[config.mk]
export PLATFORM = asap7
export DESIGN_NAME = regfile_pc_core
export DESIGN_NICKNAME = d
export VERILOG_FILES = /design/src/rtl/regfile_pc_core_pkg.sv /design/src/rtl/regfile_pc_core_pulse_sync.sv /design/src/rtl/regfile_pc_core.sv
export SDC_FILE = /design/constraint.sdc
export NUM_CORES = 1
export LEC_CHECK = 0
export BUFFER_PORTS_ARGS = -buffer_cell BUFx3_ASAP7_75t_R
export CELL_PAD_IN_SITES_DETAIL_PLACEMENT = 0
export CELL_PAD_IN_SITES_GLOBAL_PLACEMENT = 1
export CORE_AREA = 1.5 1.5 17.4 11.3
export CORNER = BC
export DETAILED_ROUTE_END_ITERATION = 10
export DIE_AREA = 0 0 18.9 12.8
export GPL_TIMING_DRIVEN = 0
export PLACE_DENSITY_LB_ADDON = 0.3
export SYNTH_ARGS = -nofsm -noshare
export SYNTH_HDL_FRONTEND = slang
export SYNTH_SLANG_ARGS = --single-unit
[constraint.sdc]
# times in ps, capacitances in fF
create_clock -name clk -period 490 [get_ports clk]
set_input_delay 122.5 -clock clk [delete_from_list [all_inputs] [get_ports clk]]
set_output_delay 122.5 -clock clk [all_outputs]
set_load 2 [all_outputs]
[src/rtl/regfile_pc_core_pkg.sv]
// Shared definitions for the register file / program counter front end:
// PC operation codes and the default datapath geometry.
package regfile_pc_core_pkg;

  localparam int DEF_DW   = 8;
  localparam int DEF_NREG = 4;

  localparam logic [2:0] PCM_HOLD = 3'b000;
  localparam logic [2:0] PCM_LOAD = 3'b001;
  localparam logic [2:0] PCM_AUTO = 3'b010;
  localparam logic [2:0] PCM_STEP = 3'b011;
  localparam logic [2:0] PCM_REL  = 3'b100;

endpackage

[src/rtl/regfile_pc_core_pulse_sync.sv]
// Two-flop synchroniser for an asynchronous push-button level, followed by a
// rising-edge detector that emits one clk-wide pulse per press.
module pulse_sync
  import regfile_pc_core_pkg::*;
(
  input  logic clk,
  input  logic clr,
  input  logic async_i,
  output logic pulse_o
);

  logic meta_q;
  logic sync_q;
  logic prev_q;

  always_ff @(posedge clk or negedge clr) begin
    if (!clr) begin
      meta_q <= 1'b0;
      sync_q <= 1'b0;
      prev_q <= 1'b0;
    end else begin
      meta_q <= async_i;
      sync_q <= meta_q;
      prev_q <= sync_q;
    end
  end

  assign pulse_o = sync_q & ~prev_q;

endmodule

[src/rtl/regfile_pc_core.sv]
// NREG x DW dual-write register file with registered, write-first X/Y read
// ports, plus a program counter with hold/load/auto/manual-step/relative modes.
module regfile_pc_core
  import regfile_pc_core_pkg::*;
#(
  parameter int              DW     = DEF_DW,
  parameter int              NREG   = DEF_NREG,
  parameter int              AW     = $clog2(NREG),
  parameter logic [DW-1:0]   PC_RST = '0
) (
  input  logic                 clk,
  input  logic                 clr,
  input  logic [DW-1:0]        data_in,
  input  logic                 wr,
  input  logic [AW-1:0]        wa,
  input  logic                 alu_we,
  input  logic [DW-1:0]        alu_res,
  input  logic [AW-1:0]        alu_dest,
  input  logic                 rd,
  input  logic [AW-1:0]        ra_x,
  input  logic [AW-1:0]        ra_y,
  input  logic [2:0]           pc_mode,
  input  logic                 manual_plus,
  output logic [DW-1:0]        X,
  output logic [DW-1:0]        Y,
  output logic [DW-1:0]        PC,
  output logic [NREG*DW-1:0]   regs_flat
);

  logic [DW-1:0] regs_q [NREG];
  logic [DW-1:0] regs_d [NREG];
  logic [DW-1:0] x_q, x_d;
  logic [DW-1:0] y_q, y_d;
  logic [DW-1:0] pc_q, pc_d;
  logic          step_pulse;

  pulse_sync u_step_sync (
    .clk     (clk),
    .clr     (clr),
    .async_i (manual_plus),
    .pulse_o (step_pulse)
  );

  // Port B is applied after port A so the ALU write-back wins on a shared address.
  always_comb begin
    regs_d = regs_q;
    if (wr)     regs_d[wa]       = data_in;
    if (alu_we) regs_d[alu_dest] = alu_res;
  end

  // Reading from regs_d gives the write-first bypass with the same port priority.
  always_comb begin
    x_d = x_q;
    y_d = y_q;
    if (rd) begin
      x_d = regs_d[ra_x];
      y_d = regs_d[ra_y];
    end
  end

  // At equal width, adding data_in modulo 2^DW is the signed relative branch.
  always_comb begin
    pc_d = pc_q;
    case (pc_mode)
      PCM_LOAD: pc_d = data_in;
      PCM_AUTO: pc_d = pc_q + 1'b1;
      PCM_STEP: if (step_pulse) pc_d = pc_q + 1'b1;
      PCM_REL:  pc_d = pc_q + data_in;
      default:  pc_d = pc_q;
    endcase
  end

  always_ff @(posedge clk or negedge clr) begin
    if (!clr) begin
      for (int i = 0; i < NREG; i++) regs_q[i] <= '0;
      x_q  <= '0;
      y_q  <= '0;
      pc_q <= PC_RST;
    end else begin
      for (int i = 0; i < NREG; i++) regs_q[i] <= regs_d[i];
      x_q  <= x_d;
      y_q  <= y_d;
      pc_q <= pc_d;
    end
  end

  for (genvar g = 0; g < NREG; g++) begin : g_flat
    assign regs_flat[g*DW +: DW] = regs_q[g];
  end

  assign X  = x_q;
  assign Y  = y_q;
  assign PC = pc_q;

endmodule

[asap7_excerpts/config.mk]
# From asap7/config.mk (excerpt)
# A value set with ?= is a default, which the design's own settings replace.
export DONT_USE_CELLS          = *x1p*_ASAP7* *xp*_ASAP7*
export DONT_USE_CELLS          += SDF* ICG*
export MIN_ROUTING_LAYER       ?= M2
export MIN_CLK_ROUTING_LAYER   ?= M4
export MAX_ROUTING_LAYER       ?= M7
[asap7_excerpts/tech.lef]
# From asap7/lef/asap7_tech_1x_201209.lef (excerpt)
LAYER M1
  TYPE ROUTING ;
  DIRECTION VERTICAL ;
  PITCH 0.036 ;
  WIDTH 0.018 ;
END M1
LAYER M2
  TYPE ROUTING ;
  DIRECTION HORIZONTAL ;
  WIDTH 0.018 ;
  PITCH 0.045 0.036 ;
END M2
LAYER M3
  TYPE ROUTING ;
  DIRECTION VERTICAL ;
  PITCH 0.036 ;
  WIDTH 0.018 ;
END M3
LAYER M4
  TYPE ROUTING ;
  DIRECTION HORIZONTAL ;
  PITCH 0.048 ;
  WIDTH 0.024 ;
END M4
LAYER M5
  TYPE ROUTING ;
  DIRECTION VERTICAL ;
  PITCH 0.048 ;
  WIDTH 0.024 ;
END M5
LAYER M6
  TYPE ROUTING ;
  DIRECTION HORIZONTAL ;
  PITCH 0.064 ;
  WIDTH 0.032 ;
END M6
LAYER M7
  TYPE ROUTING ;
  DIRECTION VERTICAL ;
  PITCH 0.064 ;
  WIDTH 0.032 ;
  TYPE ROUTING ;
  DIRECTION VERTICAL ;
END M7
# From asap7/lef/asap7sc7p5t_28_R_1x_220121a.lef (excerpt)
SITE asap7sc7p5t
  CLASS CORE ;
  SIZE 0.054 BY 0.270 ;
END asap7sc7p5t
[asap7_excerpts/setRC.tcl]
# From asap7/setRC.tcl (excerpt)
# Resistance in kohm and capacitance in fF, per um of wire. Final timing uses extracted values instead.
set_layer_rc -layer M2 -resistance 4.62311E-02 -capacitance 1.84542E-01
set_layer_rc -layer M3 -resistance 3.63251E-02 -capacitance 1.53955E-01
set_layer_rc -layer M4 -resistance 2.03083E-02 -capacitance 1.89434E-01
set_layer_rc -layer M5 -resistance 1.93005E-02 -capacitance 1.71593E-01
set_layer_rc -layer M6 -resistance 1.18619E-02 -capacitance 1.76146E-01
set_layer_rc -layer M7 -resistance 1.25311E-02 -capacitance 1.47030E-01
set_wire_rc -signal -resistance 3.23151E-02 -capacitance 1.73323E-01
set_wire_rc -clock -resistance 5.13971E-02 -capacitance 1.44549E-01
[asap7_excerpts/cells.lib]
/* Excerpt of the cell library that the flow read, with its values unchanged. It holds, for a
   selection of cell families, the type with the most instances after synthesis of the first run. It
   also covers part of the worst setup path after layout of the first run. Some of that path's arcs
   have their delay table, with only the index points near the path's slews and loads. Where several
   tables fit an arc's edges, the slowest sets its delay; tables that set no delay on this path are
   left out. Units and nominal conditions, the same in each file, are given once. Everything else is
   left out. */
/* asap7/lib/NLDM/asap7sc7p5t_AO_RVT_FF_nldm_211120.lib.gz */
library (asap7sc7p5t_AO_RVT_FF_nldm_211120) {
  delay_model : table_lookup;
  capacitive_load_unit (1,ff);
  leakage_power_unit : "1pW";
  time_unit : "1ps";
  voltage_unit : "1V";
  input_threshold_pct_fall : 50;
  input_threshold_pct_rise : 50;
  nom_temperature : 0;
  nom_voltage : 0.77;
  output_threshold_pct_fall : 50;
  output_threshold_pct_rise : 50;
  slew_lower_threshold_pct_fall : 10;
  slew_lower_threshold_pct_rise : 10;
  slew_upper_threshold_pct_fall : 90;
  slew_upper_threshold_pct_rise : 90;
  operating_conditions (PVT_0P77V_0C) {
    process : 1;
    temperature : 0;
    voltage : 0.77;
  }
  lu_table_template (delay_template_7x7_x1) {
    variable_1 : input_net_transition;
    variable_2 : total_output_net_capacitance;
  }
  cell (AO22x1_ASAP7_75t_R) {
    area : 0.13122;
    pin (Y) {
      direction : output;
      function : "(A1 * A2) + (B1 * B2)";
      timing () {
        related_pin : "B1";
        timing_sense : positive_unate;
        timing_type : combinational;
        when : "(!A1 * A2 * B2)";
        cell_fall (delay_template_7x7_x1) {
          index_1 ("10, 20, 40");
          index_2 ("0.72, 1.44, 2.88");
          values ( \
            "19.3033, 21.6672, 25.6709", \
            "22.463, 24.8038, 28.7521", \
            "27.6652, 30.0832, 34.1575" \
          );
        }
      }
    }
    pin (A1) {
      direction : input;
      capacitance : 0.415121;
    }
    pin (A2) {
      direction : input;
      capacitance : 0.451093;
    }
    pin (B1) {
      direction : input;
      capacitance : 0.439486;
    }
    pin (B2) {
      direction : input;
      capacitance : 0.466129;
    }
  }
}
/* asap7/lib/NLDM/asap7sc7p5t_INVBUF_RVT_FF_nldm_220122.lib.gz */
library (asap7sc7p5t_INVBUF_RVT_FF_nldm_211120) {
  lu_table_template (delay_template_7x7_x1) {
    variable_1 : input_net_transition;
    variable_2 : total_output_net_capacitance;
  }
  cell (BUFx6f_ASAP7_75t_R) {
    area : 0.1458;
    pin (Y) {
      direction : output;
      function : "A";
      timing () {
        related_pin : "A";
        timing_sense : positive_unate;
        timing_type : combinational;
        cell_rise (delay_template_7x7_x1) {
          index_1 ("5, 10, 20");
          index_2 ("5.76, 11.52");
          values ( \
            "12.8783, 15.8158", \
            "14.4453, 17.3573", \
            "17.0001, 19.9247" \
          );
        }
      }
    }
    pin (A) {
      direction : input;
      capacitance : 1.33316;
    }
  }
  cell (INVx1_ASAP7_75t_R) {
    area : 0.04374;
    leakage_power () {
      value : 32.6162;
    }
    pin (Y) {
      direction : output;
      function : "!A";
    }
    pin (A) {
      direction : input;
      capacitance : 0.683716;
    }
  }
}
/* asap7/lib/NLDM/asap7sc7p5t_OA_RVT_FF_nldm_211120.lib.gz */
library (asap7sc7p5t_OA_RVT_FF_nldm_211120) {
  lu_table_template (delay_template_7x7_x1) {
    variable_1 : input_net_transition;
    variable_2 : total_output_net_capacitance;
  }
  cell (OA211x2_ASAP7_75t_R) {
    area : 0.11664;
    leakage_power () {
      value : 109.87;
    }
    pin (Y) {
      direction : output;
      function : "(A1 * B * C) + (A2 * B * C)";
    }
    pin (A1) {
      direction : input;
      capacitance : 0.541166;
    }
    pin (A2) {
      direction : input;
      capacitance : 0.570419;
    }
    pin (B) {
      direction : input;
      capacitance : 0.437017;
    }
    pin (C) {
      direction : input;
      capacitance : 0.447261;
    }
  }
  cell (OA21x2_ASAP7_75t_R) {
    area : 0.10206;
    pin (Y) {
      direction : output;
      function : "(A1 * B) + (A2 * B)";
      timing () {
        related_pin : "A1";
        timing_sense : positive_unate;
        timing_type : combinational;
        cell_rise (delay_template_7x7_x1) {
          index_1 ("5, 10, 20");
          index_2 ("1.44, 2.88, 5.76");
          values ( \
            "15.7801, 18.3333, 22.7067", \
            "17.2546, 19.8084, 24.1784", \
            "20.0816, 22.6091, 26.9702" \
          );
        }
      }
    }
    pin (A1) {
      direction : input;
      capacitance : 0.618357;
    }
    pin (A2) {
      direction : input;
      capacitance : 0.64849;
    }
    pin (B) {
      direction : input;
      capacitance : 0.636321;
    }
  }
}
/* asap7/lib/NLDM/asap7sc7p5t_SIMPLE_RVT_FF_nldm_211120.lib.gz */
library (asap7sc7p5t_SIMPLE_RVT_FF_nldm_250407) {
  lu_table_template (delay_template_7x7) {
    variable_1 : input_net_transition;
    variable_2 : total_output_net_capacitance;
  }
  cell (AND2x2_ASAP7_75t_R) {
    area : 0.08748;
    pin (Y) {
      direction : output;
      function : "(A * B)";
      timing () {
        related_pin : "B";
        timing_sense : positive_unate;
        timing_type : combinational;
        cell_fall (delay_template_7x7) {
          index_1 ("40, 80");
          index_2 ("1.44, 2.88");
          values ( \
            "23.5796, 25.9486", \
            "30.38, 32.9329" \
          );
        }
      }
    }
    pin (A) {
      direction : input;
      capacitance : 0.565527;
    }
    pin (B) {
      direction : input;
      capacitance : 0.577011;
    }
  }
  cell (FAx1_ASAP7_75t_R) {
    area : 0.20412;
    pin (CON) {
      direction : output;
      function : "(!A * !B) + (!A * !CI) + (!B * !CI)";
      timing () {
        related_pin : "CI";
        timing_sense : negative_unate;
        timing_type : combinational;
        when : "(A * !B)";
        cell_fall (delay_template_7x7) {
          index_1 ("5, 10, 20, 40");
          index_2 ("2.88, 5.76");
          values ( \
            "19.9788, 31.7355", \
            "21.48, 33.2613", \
            "24.4997, 36.3204", \
            "30.4684, 42.4802" \
          );
        }
      }
    }
    pin (SN) {
      direction : output;
      function : "(A * B * !CI) + (A * !B * CI) + (!A * B * CI) + (!A * !B * !CI)";
    }
    pin (A) {
      direction : input;
      capacitance : 2.04328;
    }
    pin (B) {
      direction : input;
      capacitance : 2.24198;
    }
    pin (CI) {
      direction : input;
      capacitance : 1.65129;
    }
  }
  cell (NAND2x1_ASAP7_75t_R) {
    area : 0.08748;
    cell_leakage_power : 73.0228;
    leakage_power () {
      value : 73.0228;
    }
    pin (Y) {
      direction : output;
      function : "(!A) + (!B)";
      timing () {
        related_pin : "B";
        timing_sense : negative_unate;
        timing_type : combinational;
        cell_rise (delay_template_7x7) {
          index_1 ("10, 20");
          index_2 ("1.44, 2.88, 5.76");
          values ( \
            "9.91639, 13.8902, 21.6295", \
            "12.84, 17.2648, 25.0184" \
          );
        }
      }
    }
    pin (A) {
      direction : input;
      capacitance : 1.07898;
    }
    pin (B) {
      direction : input;
      capacitance : 1.08055;
    }
  }
  cell (XOR2x2_ASAP7_75t_R) {
    area : 0.16038;
    pin (Y) {
      direction : output;
      function : "(A * !B) + (!A * B)";
      timing () {
        related_pin : "B";
        timing_sense : non_unate;
        timing_type : combinational;
        cell_rise (delay_template_7x7) {
          index_1 ("10, 20");
          index_2 ("1.44, 2.88");
          values ( \
            "25.3921, 28.0178", \
            "28.3523, 30.9757" \
          );
        }
      }
    }
    pin (A) {
      direction : input;
      capacitance : 0.995826;
    }
    pin (B) {
      direction : input;
      capacitance : 1.08174;
    }
  }
}
/* asap7/lib/NLDM/asap7sc7p5t_SEQ_RVT_FF_nldm_220123.lib */
library (asap7sc7p5t_SEQ_RVT_FF_nldm_220123) {
  cell (DFFASRHQNx1_ASAP7_75t_R) {
    area : 0.37908;
    leakage_power () {
      value : 190.671;
    }
    pin (QN) {
      direction : output;
      function : "IQN";
    }
    pin (CLK) {
      direction : input;
      capacitance : 0.503152;
    }
    pin (D) {
      direction : input;
      capacitance : 0.623429;
    }
    pin (RESETN) {
      direction : input;
      capacitance : 0.802909;
    }
    pin (SETN) {
      direction : input;
      capacitance : 1.16446;
    }
    ff (IQN,IQNN) {
      clear : "!SETN";
      clocked_on : "CLK";
      next_state : "!D";
      preset : "!RESETN";
    }
  }
}
# Word level (Yosys, flattened, before mapping)
# Index checks and enable logic that the tools add are counted.
classes:
  eq_ne: 5
  n_addsub: 2
  n_lt_le_gt_ge: 6
  reduce_logical: 4
  n_bitwise: 6
  mux: 16
ops:
  columns: ["cell", "n"]
  rows:
  - ["$bwmux W32", 2]
  - ["$mux W32", 2]
  - ["$mux W8", 7]
  - ["$bmux W8 S2", 2]
  - ["$demux W8 S2", 2]
  - ["$pmux W8 S4", 1]
  - ["$ge A3 B3 Y1 const B", 4]
  - ["$not A2 Y3", 4]
  - ["$add A8 B1 Y8 const B", 1]
  - ["$add A8 B8 Y8", 1]
  - ["$eq A3 B2 Y1 const B", 2]
  - ["$lt A3 B1 Y1 const B", 2]
  - ["$reduce_bool A4 Y1", 1]
  - ["$eq A3 B1 Y1 const B", 1]
  - ["$eq A3 B3 Y1 const B", 1]
  - ["$logic_and A1 B1 Y1", 2]
  - ["$ne A2 B2 Y1 const B", 1]
  - ["$reduce_and A2 Y1", 1]
  - ["$and A1 B1 Y1", 1]
  - ["$not A1 Y1", 1]
totals:
  word_cells: 49
  out_inout_bits: 56
  ff_bits: 59

# Logic depth before layout (Yosys ltp)
# Gate-level depths: netlist of the first run.
logic_depth:
  depth_word: 12
  ltp_mapped: 11
  mapped_depth_nobuf: 10

# Modules after synthesis
# Synthesis of the first run repeated with hierarchy kept, for this count alone.
unflattened:
  cells_unflattened: 501
  hier_area_um2: 61.761
by_module_without_submodules:
  columns: ["module", "area_each_um2", "cells_each", "n_inst"]
  rows:
  - ["regfile_pc_core", 60.317, 494, 1]
  - ["pulse_sync", 1.443, 7, 1]

# Worst setup path before layout of the first run
# No wires, ideal clock.
synth_timing:
  path_type: "input to register"
  start: "input pc_mode[2]"
  end: "register pc_q[6], in the netlist PC[6]"
  path_buffers: 1
  setup_slack_ps: 150.6
  arrival_ps: 324.7
  path_stages: 11
  setup_time_ps: 14.6
  required_ps: 475.4
  cell_sequence: "BUFx6f > INVx5 > AO21x1 > NAND2x1 > FAx1 > AND2x2 > MAJx2 > AO32x1 > AO22x1 > XOR2x2 > OA21x2"
synth_between:
  elab_chain_cells: 3
  word_cells_on_any_way: 8
  cone_classes: "eq/ne: 5; mux: 1; reduce/logical: 2"
synth_rtl:
  columns: ["item", "line_no", "text"]
  rows:
  - ["from (decl)", "regfile_pc_core.sv:22", "input logic [2:0] pc_mode,"]
  - ["$eq A3 B2 Y1 (tied with other cells)", "regfile_pc_core.sv:64", "case (pc_mode)"]
  - ["$reduce_bool A4 Y1 (no line) / $ne A2 B2 Y1 (equally long branches)", null, null]
  - ["$reduce_and A2 Y1 (no line)", null, null]
  - ["to (signal assigned)", "regfile_pc_core.sv:83", "pc_q <= pc_d;"]
  - ["to (decl)", "regfile_pc_core.sv:34", "logic [DW-1:0] pc_q, pc_d;"]
# Parallel ways exist; a longest one is shown, timed or not.
# A chain may end at the register's enable or synchronous reset.

# Worst setup path after layout of the first run
# Same ends and word-level chain as after synthesis.

# Use of the excerpt's cells after synthesis of the first run
synth_cells_by_type:
  columns: ["lib_cell", "n", "area_um2"]
  rows:
  - ["INVx1", 86, 3.762]
  - ["DFFASRHQNx1", 59, 22.366]
  - ["OA211x2", 50, 5.832]
  - ["NAND2x1", 36, 3.149]
  - ["AND2x2", 24, 2.100]
  - ["OA21x2", 15, 1.531]
  - ["BUFx6f", 7, 1.021]
  - ["AO22x1", 2, 0.262]
  - ["FAx1", 1, 0.204]
  - ["XOR2x2", 1, 0.160]
  - ["types not in the excerpt (33)", 240, 26.696]
  - ["all cells", 521, 67.083]

# Cell delays on the worst setup path of the routed design of the first run
# With extracted wires. A load is pins plus wire; the timer also models wire resistance, so a delay can differ from the table's value at that load.
layout_path_start:
  path_type: "input to register"
  port_arrival_ps: 122.5
layout_arcs:
  columns: ["lib_cell", "arc", "edges", "wire_delay_in_ps", "input_transition_ps", "fanout", "output_load_fF", "arc_delay_ps"]
  rows:
  - ["BUFx6f", "A -> Y", "rise -> rise", 0.1, 0.4, 10, 11.44, 13.1]
  - ["INVx5", "A -> Y", "rise -> fall", 2.8, 17.9, 8, 6.27, 8.7]
  - ["AO21x1", "A2 -> Y", "fall -> fall", 0.6, 11.4, 3, 2.57, 20.2]
  - ["NAND2x1", "B -> Y", "fall -> rise", 0.3, 16.5, 1, 1.85, 13.0]
  - ["FAx1", "CI -> CON", "rise -> fall", 0.1, 19.4, 5, 3.89, 28.3]
  - ["AND2x2", "B -> Y", "fall -> fall", 0.3, 48.2, 2, 1.93, 25.8]
  - ["MAJx2", "C -> Y", "fall -> fall", 0.1, 9.8, 1, 0.60, 19.3]
  - ["AO32x1", "B1 -> Y", "fall -> fall", 0.0, 6.7, 2, 3.55, 28.7]
  - ["AO22x1", "B1 -> Y", "fall -> fall", 1.0, 23.4, 1, 1.12, 24.6]
  - ["XOR2x2", "B -> Y", "fall -> rise", 0.1, 10.3, 1, 0.68, 24.1]
  - ["OA21x2", "A1 -> Y", "rise -> rise", 0.1, 6.7, 1, 0.70, 15.0]
layout_capture:
  arrival_ps: 348.9
  required_ps: 522.4
  setup_slack_ps: 173.6

==> flow_summary.toml, run 1 <==
[power_and_ir_drop]
total_power_mw = 0.729
worst_ir_drop_vdd_v = 0.00267
power_density_nw_per_um2 = 9100
p_leak_nw = 41.7

[global_routing]
grt_use_total = 0.0906
first_global_vias = 4905
grt_start_max_net_pins = 60
grt_pass1_wl_um = 2760
overflow = 0

[synth]
async_flop_share = 1.00
ys_ff_latch = 59
yosysTopAreaCellShare = 0.333
synth.distinct_cells = 43
synthFlopType = "DFFASRHQNx1"
synth_area_leader_cell = "DFFASRHQNx1"
ys_seq_area_frac = 0.333
ys_top_cells_by_area = "DFFASRHQNx1 (33%), OA211x2 (8.7%), OA31x2 (6.2%)"
yosysWarnings = 1
syn_inst = 521
synth.avg_cell_area_um2 = 0.129
syn_area_um2 = 67.1

[worst_setup_path]
end_kind = "flip-flop"
crit_fanout = 10
worstSetupPathType = "in -> reg"
crit_path_start_kind = "input port"
cp.arrival_ps = 349
cp.required_ps = 522

[final_layout]
area.growth.synth_to_final_pct = 19.5
fill_cells = 819
final_cell_mix = "INVx1 (86), BUFx3 (86), DFFASRHQNx1 (59), TIEHIx1 (59), OA211x2 (50)"
drive_gt1_frac = 0.427
fin_nets = 703
n_antenna_cell = 0

[clock_tree]
cts_setup_buffers = 0
cts_hold_buffers = 0
cts_buffer_depth = 2
cts-root-buf = "BUFx4"
clk_latency_ps = 47
cts_tree = "built"
cts_buffers = 9
clock_sinks = 59
ctsResizeCount = 0
h-tree-depth = 3
path_clk_slew_ps = 18

[place]
port_buffers = 79
hpwlAfterDp_um = 1470
place.gp.congestion = 0.582

[floorplan]
dieArea_um2 = 242
die_w_um = 18.9
initial_core_util = 0.447
die_h_um = 12.8
core-area_um2 = 150
io_pins = 89
rows = 35

[routing]
ant_nets = 0
wl_per_cell_um = 2.51
drt-pass1-iter-count = 4
routed_wl_um = 1870
vias_per_cell = 7.69
vias = 5720
remaining_drc_errors = 0
drt-initial-drc-count = 110

[sta]
max_slew_margin = 0.412
post-route-period-util = 0.646
finalHoldViolCount = 0
finalSetupViolCount = 0
tns_ps = 0
fin_worst_skew_ps = 2.75
timing.final.max_slew_violations = 0
final.min_clock_period_ps = 316
rsz0062_at_grt = "no"
max_freq_mhz = 3160
tightest_slew_ps = 188

[run_status]
outcome = "finished clean"

[min_path]
min_path_type = "reg -> reg"

[flow_run]
cap_violations = 0
## synth_stat cells, drive strengths merged, types with 4 or more instances
library cell / count
BUF: 29
OA211: 50
OR4: 4
AO21: 41
MAJ: 4
OAI21: 4
AOI21: 20
AND2: 24
OR2: 15
OR3: 31
NAND2: 38
NOR2: 18
AO221: 4
XNOR2: 8
AND3: 12
DFFASRHQN: 59
AOI211: 5
OA31: 19
INV: 96
OA21: 15
AND4: 9
## layout make-up
type	count	area, µm²	share of cell area
Tie cell	59	2.58	0.0322
Buffer	29	2.83	0.0353
Tap cell	70	2.04	0.0255
Multi-Input combinational cell	336	37.4	0.466
Clock buffer	10	1.09	0.0136
Sequential cell	59	22.4	0.279
Clock inverter	6	0.481	0.00600
Inverter	96	4.46	0.0557
Timing Repair Buffer	79	6.91	0.0862
## metal layers
metal | routed length (µm) | track usage
M7 | 0 | 0
M6 | 0 | 0
M4 | 275 | 0.0325
M5 | 52 | 0.0193
M2 | 793 | 0.243
M3 | 749 | 0.151
## critical path, cell delays in order
cell,delay (ps)
BUFx6f,13
INVx5,9
AO21x1,20
NAND2x1,13
FAx1,28
AND2x2,26
MAJx2,19
AO32x1,29
AO22x1,25
XOR2x2,24
OA21x2,15
## final timing paths
| kind | from | end | slack [ps] | depth (start not counted) |
|---|---|---|---|---|
| min in group asynchronous | clr | u_step_sync.prev_q | 88 | 1 |
| max | pc_mode[2] | PC[6] | 174 | 11 |
| max reg2reg | PC[0] | PC[6] | 219 | 9 |
| min | u_step_sync.meta_q | u_step_sync.sync_q | 31 | 1 |
| min reg2reg | u_step_sync.meta_q | u_step_sync.sync_q | 31 | 1 |
| max in group asynchronous | clr | PC[6] | 347 | 1 |
## state kept, by name, indices dropped and copies added, names as in the netlist
name / cells
u_step_sync.prev_q: 1
Y: 8
u_step_sync.sync_q: 1
regs_flat: 32
X: 8
u_step_sync.meta_q: 1
PC: 8
## report_power, final
group          total, mW  internal, mW  switching [mW]
combinational      0.363         0.186           0.178
clock              0.139        0.0599          0.0786
sequential         0.227         0.204          0.0236
total              0.729         0.449           0.280
## through the flow
step	utilization	cell area [µm²]	hold WS, ps	setup WS (ps)	cells
floorplan	-	69.6	30.8	151	579
global route	0.534	80.1	33.2	173	744
detailed placement	0.524	78.6	31.5	131	728
global placement	0.524	78.6	31.2	133	728
CTS	0.534	80.1	31.5	180	744
finish	0.534	80.1	31.2	174	744
## cell families after synthesis
group | count (synthesis) | synth area share
AND/OR/NAND/NOR | 152 | 0.205
XOR/XNOR | 9 | 0.0215
AO/OA/AOI/OAI | 170 | 0.320
flip-flops | 59 | 0.333
adder cells (fa/ha/maj) | 5 | 0.0109
other | 1 | 0.000652
buffers and inverters | 125 | 0.109
No activity file was read; power rests on OpenSTA's default activity.
==> run 2, diff against run 1 <==
CORE_AREA = 1.5 1.5 18.2 11.8   (was 1.5 1.5 17.4 11.3)
DIE_AREA = 0 0 19.7 13.3   (was 0 0 18.9 12.8)
clock period = 280 ps   (was 490 ps; I/O delays follow)
==> run 2 against run 1 <==
Compared with the run above: design area increased by 0.53%; register-to-register slack got worse by 210 ps; sequential share of layout area decreased by 0.15 points; highest routed layer unchanged; combinational power increased by 75%; sequential power increased by 76%.
==> flow_summary.toml, run 2 (synthesis results as in run 1) <==
[run_status]
outcome = "finished clean"

[global_routing]
grt_use_total = 0.0841
overflow = 0
grt_start_max_net_pins = 60
first_global_vias = 5001
grt_pass1_wl_um = 2770

[floorplan]
initial_core_util = 0.402
io_pins = 89
die_w_um = 19.7
dieArea_um2 = 262
core-area_um2 = 167
die_h_um = 13.3
rows = 37

[final_layout]
final_area_um2 = 80.6
area.growth.synth_to_final_pct = 20.1
fin_nets = 703
n_antenna_cell = 0
largest_reg_flops = 32
final_cells = 747
drive_gt1_frac = 0.426
final_cell_mix = "INVx1 (86), BUFx3 (86), DFFASRHQNx1 (59), TIEHIx1 (59), OA211x2 (50)"

[worst_setup_path]
end_kind = "flip-flop"
reg2reg_slack_ps = 10
crit_path_start_kind = "flip-flop"
r2r_cells = 9
cp.required_ps = 313
crit_path_start = "PC[0]"
cp.arrival_ps = 304
crit_fanout = 5
worstSetupPathType = "reg -> reg"
rr_endpoint = "PC[6]"
r2r_start = "PC[0]"

[clock_tree]
cts_tree = "built"
cts_setup_buffers = 0
cts_buffer_depth = 2
clk_latency_ps = 47
path_clk_slew_ps = 17
ctsResizeCount = 0
cts_buffers = 9
h-tree-depth = 3
cts_hold_buffers = 0
cts-root-buf = "BUFx4"
clock_sinks = 59

[power_and_ir_drop]
p_leak_nw = 42.1
power_density_nw_per_um2 = 16300
total_power_mw = 1.32
worst_ir_drop_vdd_v = 0.00538

[routing]
vias_per_cell = 7.56
ant_nets = 0
vias = 5650
drt-pass1-iter-count = 4
drt-initial-drc-count = 113
routed_wl_um = 1850
remaining_drc_errors = 0
wl_per_cell_um = 2.48

[sta]
fin_worst_skew_ps = 3.23
finalSetupViolCount = 0
timing.final.max_slew_violations = 0
max_freq_mhz = 3700
tightest_slew_ps = 200
rsz0062_at_grt = "no"
max_slew_margin = 0.375
tns_ps = 0
finalHoldViolCount = 0
post-route-period-util = 0.965
final.min_clock_period_ps = 270

[place]
place.gp.congestion = 0.591
hpwlAfterDp_um = 1490
port_buffers = 79
dpl-instance-area_um2 = 78.7
dpl.cell_count = 732

[min_path]
min_path_type = "in -> reg"
min_path_cells = 1
min_to = "u_step_sync.meta_q"
hold_start = "manual_plus"

[flow_run]
cap_violations = 0
run 2: layout make-up:
cell class / count / area [µm²]
fill: 898 / 86.1
multi-input combinational: 336 / 37.4
sequential: 59 / 22.4
timing repair buffer: 79 / 6.91
inverter: 96 / 4.46
buffer: 29 / 2.83
tie: 59 / 2.58
tap: 74 / 2.16
clock buffer: 13 / 1.69
clock inverter: 2 / 0.190
run 2: layer usage:
metal	wire length (µm)	up-vias	global-route usage
M7	0	-	0
M6	0	0	0
M5	53	0	0.0183
M4	232	60	0.0286
M3	720	493	0.136
M2	844	3082	0.233
M1	-	2015	-
run 2: critical path, cell delays in order (launching register included):
cell	delay, ps
DFFASRHQNx1	54
INVx1	19
NAND2x1	17
FAx1	28
AND2x2	26
MAJx2	19
AO32x1	27
AO22x1	25
XOR2x2	25
OA21x2	15
run 2: power by group:
part	leakage, nW	internal [mW]	switching (mW)
logic	33.4	0.325	0.309
registers	7.07	0.357	0.0420
clock network	1.56	0.158	0.127
run 2: metrics by stage:
stage               utilization  setup slack (ps)  hold WS (ps)
floorplan                     -             -6.87          30.8
global placement          0.472             -24.6          31.2
detailed placement        0.472             -27.1          31.3
CTS                       0.483              11.9          18.4
global route              0.483              6.14          16.1
finish                    0.483              9.74          18.9
run 2: how the worst max path moves through the flow:
stage | end
floorplan | PC[6]
global placement | PC[6]
detailed placement | PC[6]
CTS | PC[6]
global route | PC[6]
finish | PC[6]
